This design was run with modified .lib files in place of the original ASAP7 PDK's. Gate delays, capacitances and power were changed (see the excerpt below), so these are not the results of the original ASAP7. The PDK's .lef, .gds and wire RC files are unchanged.

--- config.mk ---
export PLATFORM = asap7
export DESIGN_NAME = counter_bank
export DESIGN_NICKNAME = d
export VERILOG_FILES = /design/src/rtl/counter_pkg.sv /design/src/rtl/counter_channel.sv /design/src/rtl/counter_bank.sv
export SDC_FILE = /design/constraint.sdc
export NUM_CORES = 1
export LEC_CHECK = 0
export BUFFER_PORTS_ARGS = -buffer_cell BUFx2_ASAP7_75t_R
export CAP_MARGIN = 20
export CORE_UTILIZATION = 35
export CORNER = TC
export DETAILED_ROUTE_END_ITERATION = 8
export PLACE_DENSITY = 0.68
export SYNTH_ARGS = -nofsm -noshare
export SYNTH_HDL_FRONTEND = slang
export SYNTH_SLANG_ARGS = --single-unit
export TC_NLDM_LIB_FILES = /design/modified/asap7sc7p5t_AO_RVT_TT_nldm_211120.lib /design/modified/asap7sc7p5t_INVBUF_RVT_TT_nldm_220122.lib /design/modified/asap7sc7p5t_OA_RVT_TT_nldm_211120.lib /design/modified/asap7sc7p5t_SIMPLE_RVT_TT_nldm_211120.lib /design/modified/asap7sc7p5t_SEQ_RVT_TT_nldm_220123.lib
--- constraint.sdc ---
# times in ps, capacitances in fF
create_clock -name clk -period 1160 [get_ports clk]
set_clock_uncertainty 15 [all_clocks]
set_input_delay 232 -clock clk [delete_from_list [all_inputs] [get_ports clk]]
set_output_delay 232 -clock clk [all_outputs]
set_load 2 [all_outputs]
--- src/rtl/counter_pkg.sv ---
// Shared types and defaults for the counter bank.
// Channel mode, direction encodings and default parameter values.
package counter_pkg;

    typedef enum logic {
        WRAP = 1'b0,
        SAT  = 1'b1
    } mode_e;

    localparam logic DIR_DOWN = 1'b0;
    localparam logic DIR_UP   = 1'b1;

    localparam int DEF_NUM_CH     = 4;
    localparam int DEF_WIDTH      = 8;
    localparam int DEF_PRESCALE_W = 8;

endpackage

--- src/rtl/counter_channel.sv ---
// One up/down counter channel with load, wrap/saturate,
// terminal-count pulse and sticky overflow flag.
module counter_channel
    import counter_pkg::*;
#(
    parameter int WIDTH = DEF_WIDTH
) (
    input  logic             clk,
    input  logic             rst_n,
    input  logic             step,
    input  logic             clear,
    input  logic             load,
    input  logic             dir,
    input  logic             sat,
    input  logic [WIDTH-1:0] load_val,
    input  logic [WIDTH-1:0] limit,
    input  logic             flag_clr,
    output logic [WIDTH-1:0] count,
    output logic             tc,
    output logic             ovf_sticky
);

    logic [WIDTH-1:0] count_q, count_d;
    logic             tc_q, tc_d;
    logic             ovf_q, ovf_d;
    logic             sat_mode;

    assign sat_mode = (mode_e'(sat) == SAT);

    always_comb begin
        count_d = count_q;
        tc_d    = 1'b0;
        if (clear) begin
            count_d = '0;
        end else if (load) begin
            count_d = load_val;
        end else if (step) begin
            if (dir == DIR_UP) begin
                if (count_q >= limit) begin
                    tc_d    = 1'b1;
                    count_d = sat_mode ? limit : '0;
                end else begin
                    count_d = count_q + WIDTH'(1);
                end
            end else begin
                if (count_q == '0) begin
                    tc_d    = 1'b1;
                    count_d = sat_mode ? '0 : limit;
                end else begin
                    count_d = count_q - WIDTH'(1);
                end
            end
        end
        // A terminal event on the same edge beats flag_clr.
        ovf_d = tc_d | (ovf_q & ~flag_clr);
    end

    always_ff @(posedge clk or negedge rst_n) begin
        if (!rst_n) begin
            count_q <= '0;
            tc_q    <= 1'b0;
            ovf_q   <= 1'b0;
        end else begin
            count_q <= count_d;
            tc_q    <= tc_d;
            ovf_q   <= ovf_d;
        end
    end

    assign count      = count_q;
    assign tc         = tc_q;
    assign ovf_sticky = ovf_q;

endmodule

--- src/rtl/counter_bank.sv ---
// Array of independent up/down counters with optional shared
// prescaler, enabled by defining COUNTER_BANK_PRESCALE_EN.
module counter_bank
    import counter_pkg::*;
#(
    parameter int NUM_CH     = DEF_NUM_CH,
    parameter int WIDTH      = DEF_WIDTH,
    parameter int PRESCALE_W = DEF_PRESCALE_W
) (
    input  logic                    clk,
    input  logic                    rst_n,
    input  logic [NUM_CH-1:0]       enable,
    input  logic [NUM_CH-1:0]       clear,
    input  logic [NUM_CH-1:0]       dir,
    input  logic [NUM_CH-1:0]       sat,
    input  logic [NUM_CH-1:0]       load,
    input  logic [NUM_CH*WIDTH-1:0] load_val,
    input  logic [NUM_CH*WIDTH-1:0] limit,
    input  logic [NUM_CH-1:0]       flag_clr,
`ifdef COUNTER_BANK_PRESCALE_EN
    input  logic [PRESCALE_W-1:0]   presc_div,
`endif
    output logic [NUM_CH*WIDTH-1:0] count,
    output logic [NUM_CH-1:0]       tc,
    output logic [NUM_CH-1:0]       ovf_sticky
);

    logic tick;

`ifdef COUNTER_BANK_PRESCALE_EN
    logic [PRESCALE_W-1:0] presc_q, presc_d;

    always_comb begin
        presc_d = presc_q + PRESCALE_W'(1);
        tick    = 1'b0;
        if (presc_q == presc_div) begin
            presc_d = '0;
            tick    = 1'b1;
        end
    end

    always_ff @(posedge clk or negedge rst_n) begin
        if (!rst_n) begin
            presc_q <= '0;
        end else begin
            presc_q <= presc_d;
        end
    end
`else
    assign tick = (PRESCALE_W > 0);
`endif

    for (genvar i = 0; i < NUM_CH; i++) begin : g_ch
        counter_channel #(
            .WIDTH(WIDTH)
        ) u_ch (
            .clk       (clk),
            .rst_n     (rst_n),
            .step      (enable[i] & tick),
            .clear     (clear[i]),
            .load      (load[i]),
            .dir       (dir[i]),
            .sat       (sat[i]),
            .load_val  (load_val[i*WIDTH +: WIDTH]),
            .limit     (limit[i*WIDTH +: WIDTH]),
            .flag_clr  (flag_clr[i]),
            .count     (count[i*WIDTH +: WIDTH]),
            .tc        (tc[i]),
            .ovf_sticky(ovf_sticky[i])
        );
    end

endmodule

--- asap7_excerpts/config.mk ---
# Some lines of asap7/config.mk
# A value set with ?= is a default, which the design's own settings replace.
export DONT_USE_CELLS          = *x1p*_ASAP7* *xp*_ASAP7*
export DONT_USE_CELLS          += SDF* ICG*
export IO_PLACER_H             ?= M4
export IO_PLACER_V             ?= M5
export PLACE_DENSITY ?= 0.60
export MIN_ROUTING_LAYER       ?= M2
export MIN_CLK_ROUTING_LAYER   ?= M4
export MAX_ROUTING_LAYER       ?= M7
--- asap7_excerpts/tech.lef ---
# Some lines of asap7/lef/asap7_tech_1x_201209.lef
LAYER M2
  TYPE ROUTING ;
  DIRECTION HORIZONTAL ;
  WIDTH 0.018 ;
  PITCH 0.045 0.036 ;
END M2
LAYER M3
  TYPE ROUTING ;
  DIRECTION VERTICAL ;
  PITCH 0.036 ;
  WIDTH 0.018 ;
END M3
LAYER M4
  TYPE ROUTING ;
  DIRECTION HORIZONTAL ;
  PITCH 0.048 ;
  WIDTH 0.024 ;
END M4
LAYER M5
  TYPE ROUTING ;
  DIRECTION VERTICAL ;
  PITCH 0.048 ;
  WIDTH 0.024 ;
END M5
LAYER M6
  TYPE ROUTING ;
  DIRECTION HORIZONTAL ;
  PITCH 0.064 ;
  WIDTH 0.032 ;
END M6
LAYER M7
  TYPE ROUTING ;
  DIRECTION VERTICAL ;
  PITCH 0.064 ;
  WIDTH 0.032 ;
  TYPE ROUTING ;
  DIRECTION VERTICAL ;
END M7
# Some lines of asap7/lef/asap7sc7p5t_28_R_1x_220121a.lef
SITE asap7sc7p5t
  CLASS CORE ;
  SIZE 0.054 BY 0.270 ;
END asap7sc7p5t
--- asap7_excerpts/setRC.tcl ---
# Some lines of asap7/setRC.tcl
# kohm/um and fF/um, for estimates until the routed wires are extracted.
set_layer_rc -layer M2 -resistance 4.62311E-02 -capacitance 1.84542E-01
set_layer_rc -layer M3 -resistance 3.63251E-02 -capacitance 1.53955E-01
set_layer_rc -layer M4 -resistance 2.03083E-02 -capacitance 1.89434E-01
set_layer_rc -layer M5 -resistance 1.93005E-02 -capacitance 1.71593E-01
set_layer_rc -layer M6 -resistance 1.18619E-02 -capacitance 1.76146E-01
set_layer_rc -layer M7 -resistance 1.25311E-02 -capacitance 1.47030E-01
set_wire_rc -signal -resistance 3.23151E-02 -capacitance 1.73323E-01
set_wire_rc -clock -resistance 5.13971E-02 -capacitance 1.44549E-01
--- asap7_excerpts/modified/cells.lib ---
/* modified .lib (not the original values) */
/* Excerpt of the modified library that the flow read. Cells: for some kinds of gate, the type with
   the most instances after synthesis of run 1. It also covers part of the worst setup path after
   synthesis of run 1. Some of that path's arcs have their delay table, with only the index points
   near the path's slews and loads. Where several tables fit an arc's edges, the slowest sets its
   delay; tables that set no delay on this path are left out. Further tables are examples, with
   their first few index points only. All files have the units and conditions of the first. Other
   cells, attributes and tables are omitted. */
/* /design/modified/asap7sc7p5t_AO_RVT_TT_nldm_211120.lib (modified) */
library (asap7sc7p5t_AO_RVT_TT_nldm_211120) {
  delay_model : table_lookup;
  capacitive_load_unit (1,ff);
  leakage_power_unit : "1pW";
  time_unit : "1ps";
  voltage_unit : "1V";
  input_threshold_pct_fall : 50;
  input_threshold_pct_rise : 50;
  nom_voltage : 0.7;
  output_threshold_pct_fall : 50;
  output_threshold_pct_rise : 50;
  slew_lower_threshold_pct_fall : 10;
  slew_lower_threshold_pct_rise : 10;
  slew_upper_threshold_pct_fall : 90;
  slew_upper_threshold_pct_rise : 90;
  lu_table_template (delay_template_7x7_x1) {
    variable_1 : input_net_transition;
    variable_2 : total_output_net_capacitance;
  }
  power_lut_template (power_template_7x7_x1) {
    variable_1 : input_transition_time;
    variable_2 : total_output_net_capacitance;
  }
  cell (AO21x1_ASAP7_75t_R) {
    area : 0.08748;
    leakage_power () {
      value : 61.8798;
    }
    pin (Y) {
      direction : output;
      function : "(A1 * A2) + (B)";
      max_capacitance : 46.08;
      internal_power () {
        related_pin : "B";
        when : "(!A1 * !A2)";
        rise_power (power_template_7x7_x1) {
          index_1 ("5, 10");
          index_2 ("0.72, 1.44, 2.88");
          values ( \
            "0.0970291, 0.100921, 0.104107", \
            "0.0930355, 0.0967075, 0.100011" \
          );
        }
      }
    }
    pin (A1) {
      direction : input;
      capacitance : 0.528224;
      rise_capacitance : 0.528224;
      fall_capacitance : 0.520105;
    }
    pin (A2) {
      direction : input;
      capacitance : 0.541519;
      rise_capacitance : 0.541519;
      fall_capacitance : 0.541129;
    }
    pin (B) {
      direction : input;
      capacitance : 0.5422;
      rise_capacitance : 0.536284;
      fall_capacitance : 0.5422;
    }
  }
  cell (AO221x1_ASAP7_75t_R) {
    area : 0.1458;
    pin (Y) {
      direction : output;
      function : "(A1 * A2) + (B1 * B2) + (C)";
      max_capacitance : 46.08;
      timing () {
        related_pin : "A2";
        timing_sense : positive_unate;
        timing_type : combinational;
        when : "(A1 * B1 * !B2 * !C)";
        cell_fall (delay_template_7x7_x1) {
          index_1 ("10, 20");
          index_2 ("0.72, 1.44, 2.88");
          values ( \
            "38.4155, 42.9078, 50.3327", \
            "41.2, 45.6983, 53.1376" \
          );
        }
      }
    }
    pin (A1) {
      direction : input;
      capacitance : 0.448314;
      rise_capacitance : 0.441675;
      fall_capacitance : 0.448314;
    }
    pin (A2) {
      direction : input;
      capacitance : 0.415726;
      rise_capacitance : 0.413622;
      fall_capacitance : 0.415726;
    }
    pin (B1) {
      direction : input;
      capacitance : 0.491944;
      rise_capacitance : 0.491763;
      fall_capacitance : 0.491944;
    }
    pin (B2) {
      direction : input;
      capacitance : 0.460706;
      rise_capacitance : 0.460706;
      fall_capacitance : 0.455435;
    }
    pin (C) {
      direction : input;
      capacitance : 0.457575;
      rise_capacitance : 0.451489;
      fall_capacitance : 0.457575;
    }
  }
}
/* /design/modified/asap7sc7p5t_INVBUF_RVT_TT_nldm_220122.lib (modified) */
library (asap7sc7p5t_INVBUF_RVT_TT_nldm_211120) {
  lu_table_template (delay_template_7x7_x1) {
    variable_1 : input_net_transition;
    variable_2 : total_output_net_capacitance;
  }
  cell (BUFx2_ASAP7_75t_R) {
    area : 0.0729;
    leakage_power () {
      value : 58.6632;
    }
    pin (Y) {
      direction : output;
      function : "A";
      max_capacitance : 92.16;
    }
    pin (A) {
      direction : input;
      capacitance : 0.587707;
      rise_capacitance : 0.587707;
      fall_capacitance : 0.587653;
    }
  }
  cell (BUFx3_ASAP7_75t_R) {
    area : 0.08748;
    pin (Y) {
      direction : output;
      function : "A";
      max_capacitance : 92.16;
      timing () {
        related_pin : "A";
        timing_sense : positive_unate;
        timing_type : combinational;
        cell_fall (delay_template_7x7_x1) {
          index_1 ("10, 20");
          index_2 ("1.44, 2.88");
          values ( \
            "28.2327, 31.6723", \
            "33.9147, 37.3241" \
          );
        }
      }
    }
    pin (A) {
      direction : input;
      capacitance : 0.692549;
      rise_capacitance : 0.692549;
      fall_capacitance : 0.692523;
    }
  }
  cell (INVx1_ASAP7_75t_R) {
    area : 0.04374;
    leakage_power () {
      value : 17.9056;
    }
    pin (Y) {
      direction : output;
      function : "!A";
      max_capacitance : 46.08;
      timing () {
        related_pin : "A";
        timing_sense : negative_unate;
        timing_type : combinational;
        cell_rise (delay_template_7x7_x1) {
          index_1 ("5, 10");
          index_2 ("0.72, 1.44");
          values ( \
            "8.15044, 11.6127", \
            "10.2652, 13.7068" \
          );
        }
      }
    }
    pin (A) {
      direction : input;
      capacitance : 0.60133;
      rise_capacitance : 0.60133;
      fall_capacitance : 0.601058;
    }
  }
}
/* /design/modified/asap7sc7p5t_OA_RVT_TT_nldm_211120.lib (modified) */
library (asap7sc7p5t_OA_RVT_TT_nldm_211120) {
  lu_table_template (delay_template_7x7_x1) {
    variable_1 : input_net_transition;
    variable_2 : total_output_net_capacitance;
  }
  power_lut_template (power_template_7x7_x1) {
    variable_1 : input_transition_time;
    variable_2 : total_output_net_capacitance;
  }
  cell (OA211x2_ASAP7_75t_R) {
    area : 0.11664;
    leakage_power () {
      value : 90.3142;
    }
    pin (Y) {
      direction : output;
      function : "(A1 * B * C) + (A2 * B * C)";
      max_capacitance : 92.16;
      timing () {
        related_pin : "B";
        timing_sense : positive_unate;
        timing_type : combinational;
        when : "(A1 * A2 * C)";
        cell_fall (delay_template_7x7_x1) {
          index_1 ("10, 20");
          index_2 ("1.44, 2.88");
          values ( \
            "47.5177, 52.7327", \
            "51.7752, 56.9651" \
          );
        }
      }
      internal_power () {
        related_pin : "C";
        when : "(!A1 * A2 * B)";
        rise_power (power_template_7x7_x1) {
          index_1 ("5, 10");
          index_2 ("1.44, 2.88");
          values ( \
            "0.173328, 0.179022", \
            "0.171513, 0.177335" \
          );
        }
      }
    }
    pin (A1) {
      direction : input;
      capacitance : 0.42464;
      rise_capacitance : 0.420317;
      fall_capacitance : 0.42464;
    }
    pin (A2) {
      direction : input;
      capacitance : 0.44971;
      rise_capacitance : 0.449486;
      fall_capacitance : 0.44971;
    }
    pin (B) {
      direction : input;
      capacitance : 0.342616;
      rise_capacitance : 0.342616;
      fall_capacitance : 0.337168;
    }
    pin (C) {
      direction : input;
      capacitance : 0.351875;
      rise_capacitance : 0.351875;
      fall_capacitance : 0.344395;
    }
  }
}
/* /design/modified/asap7sc7p5t_SIMPLE_RVT_TT_nldm_211120.lib (modified) */
library (asap7sc7p5t_SIMPLE_RVT_TT_nldm_211120) {
  lu_table_template (delay_template_7x7_x1) {
    variable_1 : input_net_transition;
    variable_2 : total_output_net_capacitance;
  }
  cell (AND2x2_ASAP7_75t_R) {
    area : 0.08748;
    leakage_power () {
      value : 59.9144;
    }
    pin (Y) {
      direction : output;
      function : "(A * B)";
      max_capacitance : 92.16;
    }
    pin (A) {
      direction : input;
      capacitance : 0.488159;
      rise_capacitance : 0.488159;
      fall_capacitance : 0.474804;
    }
    pin (B) {
      direction : input;
      capacitance : 0.531585;
      rise_capacitance : 0.531285;
      fall_capacitance : 0.531585;
    }
  }
  cell (AND2x4_ASAP7_75t_R) {
    area : 0.1458;
    pin (Y) {
      direction : output;
      function : "(A * B)";
      max_capacitance : 184.32;
      timing () {
        related_pin : "A";
        timing_sense : positive_unate;
        timing_type : combinational;
        cell_fall (delay_template_7x7_x1) {
          index_1 ("40, 80");
          index_2 ("2.88, 5.76, 11.52");
          values ( \
            "53.1431, 58.3875, 67.4293", \
            "69.2239, 75.027, 84.4045" \
          );
        }
      }
    }
    pin (A) {
      direction : input;
      capacitance : 1.03305;
      rise_capacitance : 1.03305;
      fall_capacitance : 1.01014;
    }
    pin (B) {
      direction : input;
      capacitance : 0.996281;
      rise_capacitance : 0.995305;
      fall_capacitance : 0.996281;
    }
  }
  cell (MAJx2_ASAP7_75t_R) {
    area : 0.13122;
    leakage_power () {
      value : 68.8243;
    }
    pin (Y) {
      direction : output;
      function : "(A * B) + (A * C) + (B * C)";
      max_capacitance : 92.16;
      timing () {
        related_pin : "A";
        timing_sense : positive_unate;
        timing_type : combinational;
        cell_rise (delay_template_7x7_x1) {
          index_1 ("5, 10");
          index_2 ("1.44, 2.88, 5.76");
          values ( \
            "32.9278, 38.7708, 48.6916", \
            "35.1693, 41.0006, 50.921" \
          );
        }
      }
    }
    pin (A) {
      direction : input;
      capacitance : 0.573713;
      rise_capacitance : 0.573364;
      fall_capacitance : 0.573713;
    }
    pin (B) {
      direction : input;
      capacitance : 1.0826;
      rise_capacitance : 1.07402;
      fall_capacitance : 1.0826;
    }
    pin (C) {
      direction : input;
      capacitance : 0.92065;
      rise_capacitance : 0.92065;
      fall_capacitance : 0.919851;
    }
  }
  cell (NAND2x1_ASAP7_75t_R) {
    area : 0.08748;
    leakage_power () {
      value : 37.4066;
    }
    pin (Y) {
      direction : output;
      function : "(!A) + (!B)";
      max_capacitance : 46.08;
      timing () {
        related_pin : "A";
        timing_sense : negative_unate;
        timing_type : combinational;
        cell_rise (delay_template_7x7_x1) {
          index_1 ("5, 10, 20");
          index_2 ("0.72, 1.44");
          values ( \
            "16.6034, 21.3461", \
            "19.348, 24.2464", \
            "25.2011, 30.0072" \
          );
        }
      }
    }
    pin (A) {
      direction : input;
      capacitance : 1.0991;
      rise_capacitance : 1.0991;
      fall_capacitance : 1.05891;
    }
    pin (B) {
      direction : input;
      capacitance : 1.09927;
      rise_capacitance : 1.09762;
      fall_capacitance : 1.09927;
    }
  }
  cell (NOR2x1_ASAP7_75t_R) {
    area : 0.08748;
    leakage_power () {
      value : 41.852;
    }
    pin (Y) {
      direction : output;
      function : "(!A * !B)";
      max_capacitance : 46.08;
      timing () {
        related_pin : "A";
        timing_sense : negative_unate;
        timing_type : combinational;
        cell_rise (delay_template_7x7_x1) {
          index_1 ("5, 10, 20");
          index_2 ("0.72, 1.44, 2.88");
          values ( \
            "17.0929, 22.2601, 32.4394", \
            "19.8621, 25.07, 35.3023", \
            "24.2588, 30.0539, 40.3411" \
          );
        }
      }
    }
    pin (A) {
      direction : input;
      capacitance : 1.3218;
      rise_capacitance : 1.27214;
      fall_capacitance : 1.3218;
    }
    pin (B) {
      direction : input;
      capacitance : 1.34268;
      rise_capacitance : 1.34268;
      fall_capacitance : 1.33942;
    }
  }
  cell (OR3x1_ASAP7_75t_R) {
    area : 0.08748;
    leakage_power () {
      value : 43.4661;
    }
    pin (Y) {
      direction : output;
      function : "(A) + (B) + (C)";
      max_capacitance : 46.08;
    }
    pin (A) {
      direction : input;
      capacitance : 0.632915;
      rise_capacitance : 0.632915;
      fall_capacitance : 0.630671;
    }
    pin (B) {
      direction : input;
      capacitance : 0.591776;
      rise_capacitance : 0.579665;
      fall_capacitance : 0.591776;
    }
    pin (C) {
      direction : input;
      capacitance : 0.592082;
      rise_capacitance : 0.578841;
      fall_capacitance : 0.592082;
    }
  }
  cell (OR4x1_ASAP7_75t_R) {
    area : 0.10206;
    pin (Y) {
      direction : output;
      function : "(A) + (B) + (C) + (D)";
      max_capacitance : 46.08;
      timing () {
        related_pin : "C";
        timing_sense : positive_unate;
        timing_type : combinational;
        cell_fall (delay_template_7x7_x1) {
          index_1 ("20, 40");
          index_2 ("1.44, 2.88");
          values ( \
            "85.8279, 98.9398", \
            "93.4799, 106.57" \
          );
        }
      }
    }
    pin (A) {
      direction : input;
      capacitance : 0.637907;
      rise_capacitance : 0.637907;
      fall_capacitance : 0.633973;
    }
    pin (B) {
      direction : input;
      capacitance : 0.590485;
      rise_capacitance : 0.578949;
      fall_capacitance : 0.590485;
    }
    pin (C) {
      direction : input;
      capacitance : 0.586121;
      rise_capacitance : 0.574621;
      fall_capacitance : 0.586121;
    }
    pin (D) {
      direction : input;
      capacitance : 0.606938;
      rise_capacitance : 0.593627;
      fall_capacitance : 0.606938;
    }
  }
  cell (TIEHIx1_ASAP7_75t_R) {
    area : 0.04374;
    leakage_power () {
      value : 0.455953;
    }
    pin (H) {
      direction : output;
      function : "1";
    }
  }
  cell (XNOR2x1_ASAP7_75t_R) {
    area : 0.17496;
    pin (Y) {
      direction : output;
      function : "(A * B) + (!A * !B)";
      max_capacitance : 46.08;
      timing () {
        related_pin : "A";
        timing_sense : positive_unate;
        timing_type : combinational;
        when : "B";
        cell_fall (delay_template_7x7_x1) {
          index_1 ("5, 10");
          index_2 ("0.72, 1.44");
          values ( \
            "30.9743, 34.8939", \
            "33.9357, 37.8371" \
          );
        }
      }
    }
    pin (A) {
      direction : input;
      capacitance : 1.398;
      rise_capacitance : 1.36745;
      fall_capacitance : 1.398;
    }
    pin (B) {
      direction : input;
      capacitance : 1.39504;
      rise_capacitance : 1.385;
      fall_capacitance : 1.39504;
    }
  }
  cell (XNOR2x2_ASAP7_75t_R) {
    area : 0.16038;
    leakage_power () {
      value : 139.557;
    }
    pin (Y) {
      direction : output;
      function : "(A * B) + (!A * !B)";
      max_capacitance : 92.16;
    }
    pin (A) {
      direction : input;
      capacitance : 0.894843;
      rise_capacitance : 0.890922;
      fall_capacitance : 0.894843;
    }
    pin (B) {
      direction : input;
      capacitance : 0.86512;
      rise_capacitance : 0.86512;
      fall_capacitance : 0.768908;
    }
  }
}
/* /design/modified/asap7sc7p5t_SEQ_RVT_TT_nldm_220123.lib (modified) */
library (asap7sc7p5t_SEQ_RVT_TT_nldm_220123) {
  lu_table_template (delay_template_7x7) {
    variable_1 : input_net_transition;
    variable_2 : total_output_net_capacitance;
  }
  power_lut_template (passive_power_template_7x1) {
    variable_1 : input_transition_time;
  }
  cell (DFFASRHQNx1_ASAP7_75t_R) {
    area : 0.37908;
    leakage_power () {
      value : 176.019;
    }
    pin (QN) {
      direction : output;
      function : "IQN";
      max_capacitance : 46.08;
      timing () {
        related_pin : "CLK";
        timing_sense : non_unate;
        timing_type : rising_edge;
        cell_rise (delay_template_7x7) {
          index_1 ("5, 10");
          index_2 ("0.72, 1.44");
          values ( \
            "62.5689, 68.8966", \
            "64.6731, 70.9986" \
          );
        }
      }
    }
    pin (CLK) {
      direction : input;
      capacitance : 0.444383;
      rise_capacitance : 0.444383;
      fall_capacitance : 0.442652;
      internal_power () {
        when : "(!D * !RESETN * !SETN * !QN)";
        rise_power (passive_power_template_7x1) {
          index_1 ("5, 10, 20");
          values ( \
            "0.259004, 0.256185, 0.251451" \
          );
        }
      }
    }
    pin (D) {
      direction : input;
      capacitance : 0.539212;
      rise_capacitance : 0.539212;
      fall_capacitance : 0.536405;
    }
    pin (RESETN) {
      direction : input;
      capacitance : 0.710198;
      rise_capacitance : 0.710198;
      fall_capacitance : 0.707831;
    }
    pin (SETN) {
      direction : input;
      capacitance : 1.03627;
      rise_capacitance : 1.03415;
      fall_capacitance : 1.03627;
    }
    ff (IQN,IQNN) {
      clear : "!SETN";
      clocked_on : "CLK";
      next_state : "!D";
      preset : "!RESETN";
    }
  }
}
# results with the modified .lib
[The excerpt's cells in the synthesized netlist of run 1]
Instances and area
  INVx1: number 77, area of all instances 3.368 sq um
  AO21x1: number 56, area of all instances 4.899 sq um
  AND2x2: number 41, area of all instances 3.587 sq um
  DFFASRHQNx1: number 40, area of all instances 15.163 sq um
  OA211x2: number 34, area of all instances 3.966 sq um
  BUFx2: number 33, area of all instances 2.406 sq um
  NAND2x1: number 20, area of all instances 1.750 sq um
  OR3x1: number 18, area of all instances 1.575 sq um
  AO221x1: number 17, area of all instances 2.479 sq um
  NOR2x1: number 16, area of all instances 1.400 sq um
  XNOR2x2: number 15, area of all instances 2.406 sq um
  BUFx3: number 9, area of all instances 0.787 sq um
  MAJx2: number 8, area of all instances 1.050 sq um
  XNOR2x1: number 7, area of all instances 1.225 sq um
  OR4x1: number 4, area of all instances 0.408 sq um
  AND2x4: number 1, area of all instances 0.146 sq um
  TIEHIx1: number 1, area of all instances 0.044 sq um
  types not in the excerpt (24): number 234, area of all instances 28.285 sq um
  all cells: number 631, area of all instances 74.941 sq um

[Cell delays on the worst setup path before layout of run 1]
No wires, ideal clock.
Launch
  path type: in2reg
  input arrival: 232.0 ps
Arcs
  XNOR2x1: timing arc A->Y, edges fall->fall, input transition 0.0 ps, load capacitance 1.09 fF, arc delay 30.0 ps, output arrival 262.0 ps
  OR4x1: timing arc C->Y, edges fall->fall, input transition 26.6 ps, load capacitance 1.61 fF, arc delay 89.9 ps, output arrival 351.9 ps
  AND2x4: timing arc A->Y, edges fall->fall, input transition 40.5 ps, load capacitance 3.11 fF, arc delay 53.8 ps, output arrival 405.7 ps
  OA211x2: timing arc B->Y, edges fall->fall, input transition 18.6 ps, load capacitance 1.32 fF, arc delay 50.8 ps, output arrival 456.5 ps
  BUFx6f: timing arc A->Y, edges fall->fall, input transition 19.6 ps, load capacitance 3.73 fF, arc delay 33.5 ps, output arrival 490.0 ps
  AO221x1: timing arc A2->Y, edges fall->fall, input transition 14.0 ps, load capacitance 0.44 fF, arc delay 37.8 ps, output arrival 527.8 ps
  AO32x1: timing arc A3->Y, edges fall->fall, input transition 14.1 ps, load capacitance 0.69 fF, arc delay 40.3 ps, output arrival 568.0 ps
  BUFx3: timing arc A->Y, edges fall->fall, input transition 15.2 ps, load capacitance 0.54 fF, arc delay 29.0 ps, output arrival 597.0 ps
End of the path
  arrival: 597.0 ps
  required time: 1134.4 ps
  setup slack: 537.4 ps

# results with the modified .lib
==> metrics, run 1 <==
list of cells traversed by the critical path BUFx2 > XNOR2x2 > OR5x1 > OAI21x1 > AND4x1 > OA31x2; largest driver fanout on the critical path 9; count of inserted antenna diode cells 0; Clock power frac 0.201; fraction of power consumed by sequential logic 0.254; initial core utilization 0.359; insertion delay of the later-clocked pin in the worst-skew pair 93 ps; crit path capture type register; area enclosed by the die boundary 277 µm²; # hold bufs at CTS 0; peak clock frequency supported by timing 1670 MHz; proportion of layout cells with a drive suffix above 1 0.416; CTS root buffer BUFx4; largest net degree at the start of global routing 41; I/O Buffers 129; post-CTS repair timing setup buffer count 0; TritonCTS clock tree built; Final Instance Count excl. Fillers 868; synth warn 1; WL/cell 2.26 µm; Die Height 16.6 µm; Synth-to-Final Area Change 15.2%; critical path's top delay family simple AND/OR/NAND/NOR gates; number of remaining DRC errors 0; cell type contributing the most total cell area after synthesis DFFASRHQNx1; critical path depth in cells 6; combined buffer and inverter count along the critical path 1; Static Leak 30.4 nW; leading cell types by total area after synthesis DFFASRHQNx1 (20%), AO21x1 (6.5%), OA211x2 (5.3%), AND2x2 (4.8%), AND3x1 (4.8%); instance count of the mapped netlist 631; number of placed instances, taps included 860; row count 53; element type at the critical path start primary input; number of vias in the routed layout 6,682; slowest library cell on the worst path OR5x1; outcome finished clean; synthesis-stage register bit count 40; r2r setup slk 594 ps; Detailed Place HPWL 1530 µm; WL final 1960 µm; die boundary width 16.6 µm; Synth Area per Inst 0.119 µm²; endpoint of the worst setup timing path g_ch[1].u_ch.count[7]; RR Startpoint g_ch[1].u_ch.count[7]; required arrival time at the worst endpoint 1217 ps; crit path kind primary input to register; power dissipated by switching net loads 0.0000626 W; launch point of the worst path limit[12]; maximum level of the CTS H-tree 2; clock slew at reported path FFs 36 ps; TritonRoute pass-1 iters 5; total power density per cell area 1810 mW/mm²; via density per instance 7.70; endpoint of the worst register-to-register path g_ch[1].u_ch.count[2]; Net Sw Frac 0.400; clock buffers created by TritonCTS 5; total I/O pin count 130; number of resized instances in the post-cts repair step 0; Slowest Stage Delay on Critical Path 146 ps; worst rel slew slack 0.388; final global-route overflow total 0; hold violation count in the final report 0; vias in the first global route 6,060; Post-Syn Area 74.9 µm²; setup TNS 0 ps; maximum resistive drop on vdd 0.000481 V; Final min period 598 ps; residual antenna-violating net count after detailed routing 0; TritonCTS Sinks 40; final count of negative-setup-slack endpoints 0; final max-slew violation count 0; total track usage 0.0837; maximum clock path buffer count 2; part of the Yosys area used for sequential elements 0.202; Least-Margin Pin Slew 196 ps; final weighted congestion of routability-driven global placement 0.584; area share of the largest cell type after synthesis 0.202; part of the cycle the worst path needs 0.515; max_cap viols 0; Total Nets Final 851; portion of total power attributed to combinational logic 0.545; unique cell type count in the Yosys netlist 41; global-route wire length before repair 3080 µm; worst reg-to-reg path cell count 5; setup repair after global routing missed its margin false; Hold Crit Class register to register; Iteration-0 DRC Markers 243; cell-internal power 0.0000939 W; signal arrival time at the worst endpoint 655 ps; Core Box Area 209 µm²
-- cell families (layout without fill, tap and decap cells) --
| group | after synthesis | after routing | share of synthesized area |
|---|---|---|---|
| xor+xnor | 30 | 30 | 0.0656 |
| flops | 40 | 40 | 0.202 |
| fa+ha+maj | 8 | 8 | 0.0140 |
| buf+inv | 124 | 216 | 0.0961 |
| other cells | 1 | 40 | 0.000584 |
| compound gates | 231 | 231 | 0.370 |
| simple gates | 197 | 197 | 0.251 |
-- registers in the layout, indices dropped and copies added, names as in the netlist --
signal and flops:
g_ch.u_ch.count 32, g_ch.u_ch.tc 4, g_ch.u_ch.ovf_sticky 4
-- metal layers --
metal | share of wire | wire [µm] | up-vias | GRT usage
M3 | 0.47 | 914 | 476 | 0.161
M2 | 0.38 | 745 | 3611 | 0.201
M6 | 0 | 0 | 0 | 0
M1 | - | - | 2528 | -
M5 | 0.033 | 64 | 0 | 0.0216
M7 | 0 | 0 | - | 0
M4 | 0.12 | 236 | 67 | 0.0249
-- synth_stat cells --
master       count
TIEHIx1          1
XOR2x2           8
NOR3x1           1
AND2x4           1
OR2x2           14
NAND2x1         20
AO22x1           8
AO211x2          6
OA31x2           6
OAI21x1         18
BUFx3            9
AOI221x1         1
OAI22x1          3
AND2x2          41
MAJx2            8
NOR2x1          16
AO32x1          22
OA22x2           7
AND5x2           1
OA21x2          34
AOI211x1         7
XNOR2x2         15
OA211x2         34
DFFASRHQNx1     40
BUFx6f           4
AOI21x1         10
AO21x1          56
BUFx2           33
AND3x1          41
OR3x1           18
INVx1           77
INVx2            1
XNOR2x1          7
AO221x1         17
AND4x1          23
NAND3x1          4
AND5x1           8
OR4x1            4
NAND3x2          1
OR5x1            4
AO31x2           2
-- cell usage in the layout, fill, tap and decap left out, types with 23 or more instances in the layout --
master	Yosys	routed
AND3x1	41	41
TIEHIx1	1	40
OA211x2	34	34
AND4x1	23	23
OA21x2	34	34
DFFASRHQNx1	40	40
BUFx2	33	130
INVx1	77	77
AND2x2	41	41
AO21x1	56	56
-- power by group through the flow --
| stage | Sequential [W] | Combinational (W) | Clock (W) |
|---|---|---|---|
| finish | 0.0000398 | 0.0000853 | 0.0000314 |
| detailed placement | 0.0000406 | 0.0000848 | 0 |
| floorplan | 0.0000346 | 0.0000739 | 0 |
| global placement | 0.0000407 | 0.0000846 | 0 |
| CTS | 0.0000396 | 0.0000850 | 0.0000325 |
| global route | 0.0000402 | 0.0000890 | 0.0000337 |
-- worst min-delay path by stage --
stage | from | end | slack (ps) | cells after the start
6_report | g_ch[2].u_ch.ovf_sticky | g_ch[2].u_ch.ovf_sticky | 70 | 2
5_1_grt | g_ch[0].u_ch.ovf_sticky | g_ch[0].u_ch.ovf_sticky | 73 | 2
4_1_cts | g_ch[2].u_ch.ovf_sticky | g_ch[2].u_ch.ovf_sticky | 71 | 2
3_5_place_dp | g_ch[2].u_ch.ovf_sticky | g_ch[2].u_ch.ovf_sticky | 72 | 2
3_3_place_gp | g_ch[2].u_ch.ovf_sticky | g_ch[2].u_ch.ovf_sticky | 71 | 2
2_1_floorplan | g_ch[0].u_ch.ovf_sticky | g_ch[0].u_ch.ovf_sticky | 69 | 2
-- per-stage QoR --
| step | total power [W] | area (µm²) | setup WS, ps | utilization | hold WS (ps) |
|---|---|---|---|---|---|
| after global placement | 0.000125 | 85.5 | 470 | 0.410 | 71.3 |
| after floorplan | 0.000108 | 76.6 | 537 | - | 69.0 |
| final | 0.000156 | 86.3 | 562 | 0.414 | 69.6 |
| after CTS | 0.000157 | 86.3 | 569 | 0.414 | 70.8 |
| after detailed placement | 0.000125 | 85.5 | 464 | 0.410 | 72.2 |
| after global routing | 0.000163 | 86.3 | 561 | 0.414 | 72.5 |
-- layout make-up --
class	instances	area [µm²]
flip-flops and latches	40	15.2
clock inverters	1	0.0729
inverters	78	3.43
well taps	106	3.09
fillers	1056	122
repair buffers	130	9.49
multi-input cells	466	52.5
tie cells	40	1.75
clock buffers	7	0.787
-- tightest hold or removal path, delay by kind of cell (launching register included) --
kind                   cells  cell delay [ps]
flip-flops                 1               71
buffers and inverters      1               13
AO/OA/AOI/OAI              1               26
No activity file was read; power rests on OpenSTA's default activity.
==> run 2: changes to the inputs <==
- PLACE_DENSITY: 0.68 -> 0.7
- clock period: 1160 -> 500 ps (I/O delays scaled with it)
# results with the modified .lib
==> run 2 against run 1 <==
  * Highest routed layer unchanged
  * Global-route usage rose by 0.23 points
  * Critical path type is now register to register
  * Wire length rose by 1.4%
  * Clock power increased to 2.9 times the previous value
  * Sequential cell count is the same
==> metrics, run 2 (synthesized netlist as in run 1, its figures left out) <==
largest driver fanout on the critical path 7; maximum level of the CTS H-tree 2; leading cell type in the layout, fill and taps excluded BUFx2; number of remaining DRC errors 0; commonest cells after routing, fill and taps aside BUFx2 (129), INVx1 (77), BUFx3 (68); setup repair after global routing missed its margin true; WL/cell 2.13 µm; Total Nets Final 918; Iteration-0 DRC Markers 187; part of the cycle the worst path needs 0.988; critical path's top delay family simple AND/OR/NAND/NOR gates; element type at the critical path start register; required arrival time at the worst endpoint 573 ps; Design Power 0.000407 W; crit path kind register to register; row count 53; initial core utilization 0.359; hold violation count in the final report 0; count of inserted antenna diode cells 0; max_cap viols 0; Final min period 494 ps; worst rel slew slack 0.383; clock buffers created by TritonCTS 5; total I/O pin count 130; TritonRoute pass-1 iters 4; via density per instance 7.43; WL final 1990 µm; Static Leak 34.6 nW; crit path capture type register; TritonCTS Sinks 40; signal arrival time at the worst endpoint 568 ps; residual antenna-violating net count after detailed routing 0; final weighted congestion of routability-driven global placement 0.588; largest net degree at the start of global routing 41; Die Height 16.6 µm; insertion delay of the later-clocked pin in the worst-skew pair 93 ps; final global-route overflow total 0; Hold Crit Class primary input to register; Synth-to-Final Area Change 23.4%; list of cells traversed by the critical path OR4x1 > OR3x1 > XNOR2x1 > OA211x2 > AO21x1 > AO32x1; TritonCTS clock tree built; proportion of layout cells with a drive suffix above 1 0.463; Slowest Stage Delay on Critical Path 106 ps; combined buffer and inverter count along the critical path 0; CTS root buffer BUFx4; number of fillers in the final layout 1,121; area enclosed by the die boundary 277 µm²; vias in the first global route 6,379; global-route wire length before repair 3150 µm; die boundary width 16.6 µm; Detailed Place HPWL 1620 µm; final count of negative-setup-slack endpoints 0; flip-flop count of the largest register after layout 32; hold_ws 17.7 ps; Least-Margin Pin Slew 197 ps; total power density per cell area 4400 mW/mm²; clock slew at reported path FFs 37 ps; outcome finished clean; I/O Buffers 129; peak clock frequency supported by timing 2020 MHz; maximum clock path buffer count 2; setup TNS 0 ps; maximum resistive drop on vdd 0.00135 V; number of vias in the routed layout 6,949; Core Box Area 209 µm²; slowest library cell on the worst path DFFASRHQNx1; final max-slew violation count 0; total track usage 0.0860
-- run 2: cell count changes in the layout (fill, tap and decap cells not counted), sizes merged --
cell | before | now
BUF | 137 | 205
INV | 79 | 78
-- run 2: what timing repair did --
item | CTS | global route
pin swaps | 1 | 7
cloned | 0 | 0
setup buffers | 0 | 2
hold buffers | 0 | 0
resized for setup | 0 | 1
endpoints found under the setup margin | 3 | 8
-- run 2: final timing paths --
check	start	end	slack, ps	cells after the start
min reg2reg	g_ch[3].u_ch.ovf_sticky	g_ch[3].u_ch.ovf_sticky	70	2
min	flag_clr[2]	g_ch[2].u_ch.ovf_sticky	18	3
min in group asynchronous	rst_n	g_ch[0].u_ch.count[2]	41	2
max in group asynchronous	rst_n	g_ch[3].u_ch.count[7]	380	2
max	g_ch[0].u_ch.count[2]	g_ch[0].u_ch.count[6]	6	6
max reg2reg	g_ch[0].u_ch.count[2]	g_ch[0].u_ch.count[6]	6	6
-- run 2: layout make-up --
| class | count | area, µm² | share of cell area |
|---|---|---|---|
| Multi-Input combinational cell | 466 | 52.6 | 0.569 |
| Timing Repair Buffer | 197 | 15.4 | 0.166 |
| Sequential cell | 40 | 15.2 | 0.164 |
| Inverter | 78 | 3.43 | 0.0371 |
| Tap cell | 106 | 3.09 | 0.0334 |
| Tie cell | 40 | 1.75 | 0.0189 |
| Clock buffer | 8 | 1.09 | 0.0118 |
-- run 2: worst reg2reg max path, stage by stage (launching register included) --
cell         delay, ps
DFFASRHQNx1        106
OR4x1              106
OR3x1               91
XNOR2x1             52
OA211x2             51
AO21x1              30
AO32x1              38
-- run 2: routing by layer --
metal  global-route usage  up-vias  routed length (µm)  part of all wire
M5                 0.0209        0                  62             0.031
M7                      0        -                   0                 0
M4                 0.0256       69                 228              0.11
M1                      -     2659                   -                 -
M6                      0        0                   0                 0
M3                  0.167      494                 948              0.48
M2                  0.205     3727                 748              0.38
-- run 2: report_power, final --
group          internal (W)  switching [W]
clock             0.0000587      0.0000329
combinational      0.000126       0.000107
sequential        0.0000718     0.00000983
-- run 2: per-stage QoR --
stage               instance area, µm²  utilization  setup slack [ps]  instances
global route                      92.5        0.443             -5.41        935
detailed placement                91.1        0.437             -30.2        925
global placement                  91.1        0.437             -23.6        925
floorplan                         76.7            -             -17.5        670
finish                            92.5        0.443              5.99        935
CTS                               92.2        0.442              5.08        933
==> run 3: changes to the inputs <==
- GPL_TIMING_DRIVEN: not set -> 0
# results with the modified .lib
==> run 3 against run 2 <==
  * Hold slack improved by 3.9 ps
  * First-iteration DRC count rose by 0.53%
  * Critical path depth did not move
  * Final area rose by 2.8%
  * Clock-buffer cell count fell by 1
  * Global-route usage barely moved
  * Non-clock buffer count rose by 21
  * Register-to-register slack got worse by 4 ps
  * Utilization rose by 1.3 points
==> metrics, run 3 (synthesized netlist as in run 1, its figures left out) <==
maximum clock path buffer count 2; Final min period 498 ps; worst hold stages 3; worst reg-to-reg path cell count 6; commonest cells after routing, fill and taps aside BUFx2 (150), INVx1 (77), BUFx3 (56), AO21x1 (56); row count 53; flip-flop count of the largest register after layout 32; Total Nets Final 940; outcome finished clean; total power density per cell area 4210 mW/mm²; Static Leak 36.6 nW; I/O Buffers 127; insertion delay of the later-clocked pin in the worst-skew pair 93 ps; signal arrival time at the worst endpoint 571 ps; area enclosed by the die boundary 277 µm²; WL final 2050 µm; max_cap viols 0; final max-slew violation count 0; number of fillers in the final layout 1,136; Detailed Place HPWL 1550 µm; largest driver fanout on the critical path 7; residual antenna-violating net count after detailed routing 0; maximum resistive drop on vdd 0.00136 V; setup TNS 0 ps; Slowest Stage Delay on Critical Path 107 ps; final global-route overflow total 0; RR Startpoint g_ch[0].u_ch.count[2]; peak clock frequency supported by timing 2010 MHz; CTS root buffer BUFx4; TritonCTS clock tree built; Final Instance Count excl. Fillers 956; proportion of layout cells with a drive suffix above 1 0.481; worst rel slew slack 0.150; TritonCTS Sinks 40; slowest library cell on the worst path DFFASRHQNx1; count of inserted antenna diode cells 0; Hold Crit Class primary input to register; setup repair after global routing missed its margin true; final count of negative-setup-slack endpoints 0; Iteration-0 DRC Markers 188; global-route wire length before repair 3160 µm; leading cell type in the layout, fill and taps excluded BUFx2; number of vias in the routed layout 7,167; fin area 95.1 µm²; number of placed instances, taps included 903; TritonRoute pass-1 iters 4; maximum level of the CTS H-tree 2; Core Box Area 209 µm²; hold violation count in the final report 0; final weighted congestion of routability-driven global placement 0.587; Synth-to-Final Area Change 26.9%; clock buffers created by TritonCTS 5; required arrival time at the worst endpoint 574 ps; WL/cell 2.14 µm; element type at the critical path start register; endpoint of the worst register-to-register path g_ch[0].u_ch.count[6]; die boundary width 16.6 µm; crit path capture type register; Least-Margin Pin Slew 272 ps; clock slew at reported path FFs 35 ps; vias in the first global route 6,368; Hold Path End g_ch[0].u_ch.ovf_sticky; # hold bufs at CTS 0; number of remaining DRC errors 0; via density per instance 7.50; crit path kind register to register; total placed instance area 89.0 µm²; initial core utilization 0.359; Die Height 16.6 µm; total track usage 0.0863; part of the cycle the worst path needs 0.995; hold wc startpoint flag_clr[0]; total I/O pin count 130; r2r setup slk 2 ps; list of cells traversed by the critical path OR4x1 > OR3x1 > XNOR2x1 > OA211x2 > AO21x1 > AO32x1; largest net degree at the start of global routing 41
==> run 3: changes by cell type in the layout (fill, tap and decap cells not counted), sizes merged <==
cell / previous run / this run
AOI21: 10 / 11
BUF: 205 / 225
==> run 3: final cells by class <==
| cell class | instances | area, µm² | share of cell area |
|---|---|---|---|
| sequential | 40 | 15.2 | 0.159 |
| inverter | 78 | 3.43 | 0.0360 |
| buffer | 38 | 3.53 | 0.0371 |
| clock buffer | 7 | 0.787 | 0.00828 |
| tap | 106 | 3.09 | 0.0325 |
| timing repair buffer | 180 | 14.1 | 0.149 |
| tie | 40 | 1.75 | 0.0184 |
| multi-input combinational | 467 | 53.2 | 0.560 |
==> run 3: how the worst max path moves through the flow <==
| stage | start | endpoint | slack [ps] | cells after the start |
|---|---|---|---|---|
| 2_1_floorplan | g_ch[3].u_ch.count[0] | g_ch[3].u_ch.count[0] | -18 | 8 |
| 3_3_place_gp | g_ch[3].u_ch.count[0] | g_ch[3].u_ch.count[0] | -62 | 8 |
| 3_5_place_dp | g_ch[3].u_ch.count[0] | g_ch[3].u_ch.count[0] | -61 | 8 |
| 4_1_cts | g_ch[3].u_ch.count[6] | g_ch[3].u_ch.count[0] | -2 | 8 |
| 5_1_grt | g_ch[3].u_ch.count[4] | g_ch[3].u_ch.count[0] | -10 | 8 |
| 6_report | g_ch[0].u_ch.count[2] | g_ch[0].u_ch.count[6] | 2 | 6 |
==> run 3: report_power, final <==
group	total, W	internal, W	switching [W]
sequential	0.0000789	0.0000718	0.00000704
clock	0.0000706	0.0000402	0.0000304
combinational	0.000251	0.000137	0.000114
==> run 3: critical path, delay by kind of cell, from the launching register on <==
family                    cells  cell delay (ps)
and+or+nand+nor               2              201
AOI/OAI and AO/OA             3              116
DFF                           1              107
xor gates and xnor gates      1               53
==> run 3: timing repair <==
| action | 4_1_cts | 5_1_grt |
|---|---|---|
| cloned | 1 | 0 |
| setup endpoints to repair | 21 | 18 |
| resized for setup | 18 | 8 |
| setup buffers | 38 | 17 |
| endpoints found under the hold margin | 0 | 0 |
| pin swaps | 22 | 20 |
==> run 3: stage by stage <==
step                      hold WS (ps)  worst slack, ps  power, W  utilization
final                             21.6             2.48  0.000400        0.456
after global routing              15.0            -9.58  0.000416        0.456
after CTS                         17.7            -1.88  0.000393        0.449
after detailed placement          71.7            -61.2  0.000305        0.427
after global placement            71.5            -62.1  0.000304        0.427
after floorplan                   59.2            -17.5  0.000252            -
==> run 3: layer usage <==
layer  wire length, µm  share of wire  vias up  global-route usage
M1                   -              -     2704                   -
M2                 763           0.37     3839               0.202
M3                 984           0.48      544               0.171
M4                 228           0.11       80              0.0242
M5                  72          0.035        0              0.0222
M6                   0              0        0                   0
M7                   0              0        -                   0
